**config.mk**
```make
export PLATFORM = ihp-sg13g2
export DESIGN_NAME = alu_pipe
export DESIGN_NICKNAME = d
export VERILOG_FILES = /design/src/rtl/alu_pipe.sv
export SDC_FILE = /design/constraint.sdc
export NUM_CORES = 1
export LEC_CHECK = 0
export BUFFER_PORTS_ARGS = -buffer_cell sg13g2_buf_2
export CELL_PAD_IN_SITES_DETAIL_PLACEMENT = 0
export CELL_PAD_IN_SITES_GLOBAL_PLACEMENT = 2
export CORE_AREA = 25 25 247 250
export DETAILED_ROUTE_END_ITERATION = 10
export DIE_AREA = 0 0 272 275
export PLACE_DENSITY = 0.94
export SLEW_MARGIN = 20
export SYNTH_ARGS = -nofsm -noshare
export SYNTH_HDL_FRONTEND = slang
export SYNTH_SLANG_ARGS = --single-unit
```
**constraint.sdc**
```tcl
create_clock -name clk -period 5.2 [get_ports clk]
set_input_delay 0.78 -clock clk [delete_from_list [all_inputs] [get_ports clk]]
set_output_delay 0.78 -clock clk [all_outputs]
set_load 0.05 [all_outputs]
```
**src/rtl/alu_pipe.sv**
```systemverilog
// Registered ALU with a valid/ready handshake and an iterative shift-add multiplier.
// Single-cycle ops have latency 1; MUL occupies the block for WIDTH cycles.
module alu_pipe #(
    parameter int WIDTH  = 16,
    parameter bit MUL_EN = 1'b1
) (
    input  logic             clk,
    input  logic             reset,
    input  logic             in_valid,
    output logic             in_ready,
    input  logic [2:0]       opcod,
    input  logic [WIDTH-1:0] X,
    input  logic [WIDTH-1:0] Y,
    output logic             out_valid,
    input  logic             out_ready,
    output logic [WIDTH-1:0] out,
    output logic             Cout,
    output logic             V,
    output logic             lt,
    output logic             eq,
    output logic             gt,
    output logic             zero
);

    localparam int SHW = $clog2(WIDTH);
    localparam logic [SHW-1:0] CNT_LAST = {SHW{1'b1}};

    typedef enum logic [1:0] {IDLE, MUL, HOLD} state_t;

    state_t             state_q, state_d;
    logic [WIDTH-1:0]   out_q, out_d;
    logic               cout_q, cout_d;
    logic               v_q, v_d;
    logic               lt_q, lt_d;
    logic               eq_q, eq_d;
    logic               gt_q, gt_d;
    logic               zero_q, zero_d;
    logic [2*WIDTH-1:0] mcand_q, mcand_d;
    logic [2*WIDTH-1:0] acc_q, acc_d;
    logic [WIDTH-1:0]   mplier_q, mplier_d;
    logic [SHW-1:0]     cnt_q, cnt_d;
    logic [2:0]         cmp_q, cmp_d;

    logic               accept;
    logic               is_sub;
    logic               is_mul;
    logic [WIDTH-1:0]   y_eff;
    logic [WIDTH:0]     sum;
    logic [WIDTH-1:0]   op_res;
    logic               op_cout;
    logic               op_v;
    logic               cmp_lt, cmp_eq, cmp_gt;
    logic [2*WIDTH-1:0] acc_step;

    assign in_ready  = (state_q == IDLE) || ((state_q == HOLD) && out_ready);
    assign accept    = in_valid && in_ready;
    assign out_valid = (state_q == HOLD);
    assign out       = out_q;
    assign Cout      = cout_q;
    assign V         = v_q;
    assign lt        = lt_q;
    assign eq        = eq_q;
    assign gt        = gt_q;
    assign zero      = zero_q;

    // Result of every single-cycle opcode; SUB reuses the adder with inverted Y and carry-in 1.
    always_comb begin
        op_res  = '0;
        op_cout = 1'b0;
        op_v    = 1'b0;
        is_sub  = (opcod == 3'b001);
        is_mul  = (opcod == 3'b111) && MUL_EN;
        y_eff   = is_sub ? ~Y : Y;
        sum     = {1'b0, X} + {1'b0, y_eff} + {{WIDTH{1'b0}}, is_sub};
        cmp_lt  = $signed(X) < $signed(Y);
        cmp_eq  = (X == Y);
        cmp_gt  = !cmp_lt && !cmp_eq;
        case (opcod)
            3'b000, 3'b001: begin
                op_res  = sum[WIDTH-1:0];
                op_cout = sum[WIDTH];
                op_v    = (X[WIDTH-1] == y_eff[WIDTH-1]) && (sum[WIDTH-1] != X[WIDTH-1]);
            end
            3'b010:  op_res = X & Y;
            3'b011:  op_res = X | Y;
            3'b100:  op_res = {{(WIDTH-1){1'b0}}, cmp_lt};
            3'b110:  op_res = X << Y[SHW-1:0];
            default: op_res = '0;
        endcase
    end

    assign acc_step = mplier_q[0] ? (acc_q + mcand_q) : acc_q;

    always_comb begin
        state_d  = state_q;
        out_d    = out_q;
        cout_d   = cout_q;
        v_d      = v_q;
        lt_d     = lt_q;
        eq_d     = eq_q;
        gt_d     = gt_q;
        zero_d   = zero_q;
        mcand_d  = mcand_q;
        acc_d    = acc_q;
        mplier_d = mplier_q;
        cnt_d    = cnt_q;
        cmp_d    = cmp_q;

        case (state_q)
            MUL: begin
                acc_d    = acc_step;
                mcand_d  = mcand_q << 1;
                mplier_d = mplier_q >> 1;
                cnt_d    = cnt_q + 1'b1;
                // The last step writes the product straight into the result registers.
                if (cnt_q == CNT_LAST) begin
                    state_d            = HOLD;
                    out_d              = acc_step[WIDTH-1:0];
                    cout_d             = |acc_step[2*WIDTH-1:WIDTH];
                    v_d                = 1'b0;
                    zero_d             = (acc_step[WIDTH-1:0] == '0);
                    {lt_d, eq_d, gt_d} = cmp_q;
                end
            end
            HOLD: begin
                if (out_ready && !in_valid) state_d = IDLE;
            end
            default: ;
        endcase

        if (accept) begin
            if (is_mul) begin
                state_d  = MUL;
                mcand_d  = {{WIDTH{1'b0}}, X};
                mplier_d = Y;
                acc_d    = '0;
                cnt_d    = '0;
                cmp_d    = {cmp_lt, cmp_eq, cmp_gt};
            end else begin
                state_d = HOLD;
                out_d   = op_res;
                cout_d  = op_cout;
                v_d     = op_v;
                lt_d    = cmp_lt;
                eq_d    = cmp_eq;
                gt_d    = cmp_gt;
                zero_d  = (op_res == '0);
            end
        end
    end

    always_ff @(posedge clk) begin
        if (reset) begin
            state_q  <= IDLE;
            out_q    <= '0;
            cout_q   <= 1'b0;
            v_q      <= 1'b0;
            lt_q     <= 1'b0;
            eq_q     <= 1'b0;
            gt_q     <= 1'b0;
            zero_q   <= 1'b0;
            mcand_q  <= '0;
            acc_q    <= '0;
            mplier_q <= '0;
            cnt_q    <= '0;
            cmp_q    <= '0;
        end else begin
            state_q  <= state_d;
            out_q    <= out_d;
            cout_q   <= cout_d;
            v_q      <= v_d;
            lt_q     <= lt_d;
            eq_q     <= eq_d;
            gt_q     <= gt_d;
            zero_q   <= zero_d;
            mcand_q  <= mcand_d;
            acc_q    <= acc_d;
            mplier_q <= mplier_d;
            cnt_q    <= cnt_d;
            cmp_q    <= cmp_d;
        end
    end

endmodule

```
==> impl_metrics.tcl <==
set metrics [dict create \
    worst_ep_arrival_time_ps 3470 \
    synth.ff_latch_count 111 \
    routed-wl-metal4_mm 2.947 \
    cp-end-kind "flip-flop" \
    layout_common_cells "sg13g2_nand2_1, sg13g2_nor2_1, sg13g2_a21oi_1" \
    ctsRootBufferMaster "sg13g2_buf_8" \
    post-dp-hpwl_mm 38.97 \
    violations_in_the_final_reports "max-fanout violations" \
    nFillCells 3187 \
    finalWirelength_mm 47.85 \
    drt-wirelength-per-cell_um 26.48 \
    start_kind "primary input" \
    layout.cells.most_common "sg13g2_nand2_1" \
    gpl.final_weighted_congestion 0.4982 \
    cts.path.max_buffers 2 \
    netlist_area_sq_um 20370 \
    finalSetupTns_ps 0 \
    max-vdd-ir-drop_v 0.004838 \
    grt_usage 0.08410 \
    cp_max_fo 8 \
    cts_max_level 4 \
    maxCapViolations 0 \
    rows 59 \
    status "finished with violations" \
    route.vias.total 11510 \
    clkSinkCount 111 \
    tritoncts "done" \
    grt.overflow.total 0 \
    hold_viol_final 0 \
    cts-hold-fix-buffers 0 \
    flow.area_growth_from_synthesis_pct 6.725 \
    cellLeakagePower_nw 1784 \
    tap_cells 0 \
    detail_route.drc_violations 0 \
    postCtsResizedCells 0 \
    tritoncts.num_buffers 17 \
    wire_length_of_the_first_global_routing_pass_mm 74.56 \
    antenna_cells 0 \
    place.port_buffers 62 \
    max_fanout_violation_count 1 \
    period_share 0.6334 \
    die_h_um 275 \
    share_of_post_route_cells_with_drive_strength_above_1 0.04925 \
    period_needed_ps 3294 \
    largest_net_degree_at_the_start_of_global_routing 17 \
    worst_skew_pair.late_latency_ps 300 \
    antenna_left 0 \
    vias_per_cell 6.370 \
    die_x_um 272 \
    fin_worst_skew_ps 5.720 \
    first_global_vias 11070 \
    core_sq_um 49350 \
    hold_class "reg2reg" \
    metal2_length_mm 24.99 \
    postSynthCellCount 1698 \
    dieArea_sq_um 74800 \
    cp_data_required_time_ps 5370 \
    critical_path_class "in2reg" \
    clk_pin_slew_ps 30 \
    power_density_nw_per_um2 103.0 \
    fin_util 0.4405 \
    grt_setup_unrepaired "false" \
    initial_core_util 0.4127 \
    drt-pass1-iter-count 5 \
    final_nets 1847 \
    drv_slew 0 \
    synth.lib_cells_used.distinct 35 \
    synth.yosys.seq_area_share 0.2670 \
    slew_headroom 0.8237 \
    io_pins 63 \
    metal3WireLength_mm 19.91 \
    tightest_slew_ps 442.1 \
    grt_antenna_before_repair 0 \
    drt_iter0_drc 803 \
    synth-warning-count 1 \
    synth_area_per_cell_sq_um 12.00 \
    postCtsSetupRepairBufs 0 \
    maxClockFrequency_ghz 0.3036 \
    setup_viol 0 \
]
==> critical path, stage by stage <==
cell,delay (ps)
sg13g2_buf_2,110
sg13g2_or2_1,140
sg13g2_buf_1,160
sg13g2_o21ai_1,170
sg13g2_a221oi_1,130
sg13g2_nor4_2,200
sg13g2_a221oi_1,200
sg13g2_nor4_2,240
sg13g2_a21oi_1,170
sg13g2_a21oi_1,180
sg13g2_nor4_1,100
sg13g2_nor3_2,270
sg13g2_mux2_1,250
sg13g2_nor3_1,130
sg13g2_nand4_1,130
sg13g2_o21ai_1,100
==> worst paths after layout <==
kind / slack [ps] / endpoint / cells past startpoint / start
worst max-delay path: 1910 / zero$_SDFF_PP0_ / 16 / opcod[2]
worst min-delay path: 300 / mcand_q[31]$_SDFF_PP0_ / 2 / mcand_q[30]$_SDFF_PP0_
worst max register to register: 2130 / Cout$_SDFF_PP0_ / 14 / mcand_q[0]$_SDFF_PP0_
worst min register to register: 300 / mcand_q[31]$_SDFF_PP0_ / 2 / mcand_q[30]$_SDFF_PP0_
==> stage by stage <==
stage,hold WS (ps),total power [mW],worst slack [ps],cell area [sq um],std cells
floorplan,278.6,1.440,2263,21170,1808
global placement,293.6,1.523,1752,20980,1789
detailed placement,298.7,1.525,1604,20980,1789
CTS,280.9,2.254,1956,21740,1807
global route,304.4,2.319,1734,21740,1807
finish,300.9,2.238,1906,21740,1807
==> cell families (layout without fill, tap and decap cells) <==
family          Yosys count  after routing  share of synthesized area
mux                      40             40                    0.03857
xor+xnor                113            113                    0.08053
buf+inv                 258            257                    0.09639
compound gates          429            429                     0.2097
simple gates            746            746                     0.3074
flops                   111            111                     0.2670
other cells               1            111                  0.0003563
==> routing by layer <==
layer | GRT usage | vias to the layer above | share of wire
Metal5 | 0 | - | 0
Metal4 | 0.005069 | 0 | 0.062
Metal3 | 0.1257 | 374 | 0.42
Metal2 | 0.2146 | 5233 | 0.52
Metal1 | - | 5904 | -
==> power by group <==
group	switching, mW	internal [mW]
Combinational	0.211	0.116
Sequential	0.0109	1.18
Clock	0.258	0.461
Total	0.479	1.76
==> cell usage after synthesis <==
cell             instances  area share
sg13g2_a21o_1           31       0.019
sg13g2_a21oi_1         200       0.089
sg13g2_a221oi_1         41       0.029
sg13g2_a22oi_1          25       0.013
sg13g2_and2_1           35       0.016
sg13g2_and3_1           13      0.0081
sg13g2_and4_1            5      0.0036
sg13g2_buf_1           178       0.063
sg13g2_buf_2            29       0.013
sg13g2_buf_4            10      0.0071
sg13g2_buf_8             2      0.0023
sg13g2_dfrbpq_1        111        0.27
sg13g2_inv_1            37      0.0099
sg13g2_inv_2             2     0.00071
sg13g2_mux2_1           37       0.033
sg13g2_mux4_1            3      0.0056
sg13g2_nand2_1         228       0.081
sg13g2_nand2b_1         38       0.017
sg13g2_nand3_1          45       0.020
sg13g2_nand3b_1          8      0.0050
sg13g2_nand4_1          31       0.017
sg13g2_nor2_1          207       0.074
sg13g2_nor2_2            2      0.0011
sg13g2_nor2b_1          32       0.014
sg13g2_nor3_1           43       0.019
sg13g2_nor3_2            4      0.0032
sg13g2_nor4_1           11      0.0059
sg13g2_nor4_2            2      0.0021
sg13g2_o21ai_1         132       0.059
sg13g2_or2_1            31       0.014
sg13g2_or3_1             8      0.0050
sg13g2_or4_1             3      0.0021
sg13g2_tiehi             1     0.00036
sg13g2_xnor2_1          80       0.057
sg13g2_xor2_1           33       0.024
==> registers in the layout, indices dropped and copies added, names as in the netlist, 2 cells and up <==
register,flops
acc_q,32
cmp_q,3
cnt_q,4
mcand_q,32
mplier_q,16
out,16
state_q,2
==> layout make-up <==
type / instances / area (sq um) / area share
timing repair buffer: 200 / 1564 / 0.07195
clock buffer: 17 / 749.3 / 0.03447
clock inverter: 1 / 5.443 / 0.0002504
multi-input combinational: 1328 / 12960 / 0.5962
inverter: 39 / 215.9 / 0.009932
sequential: 111 / 5438 / 0.2501
tie: 111 / 805.6 / 0.03706
No activity file was read; power rests on OpenSTA's default activity.
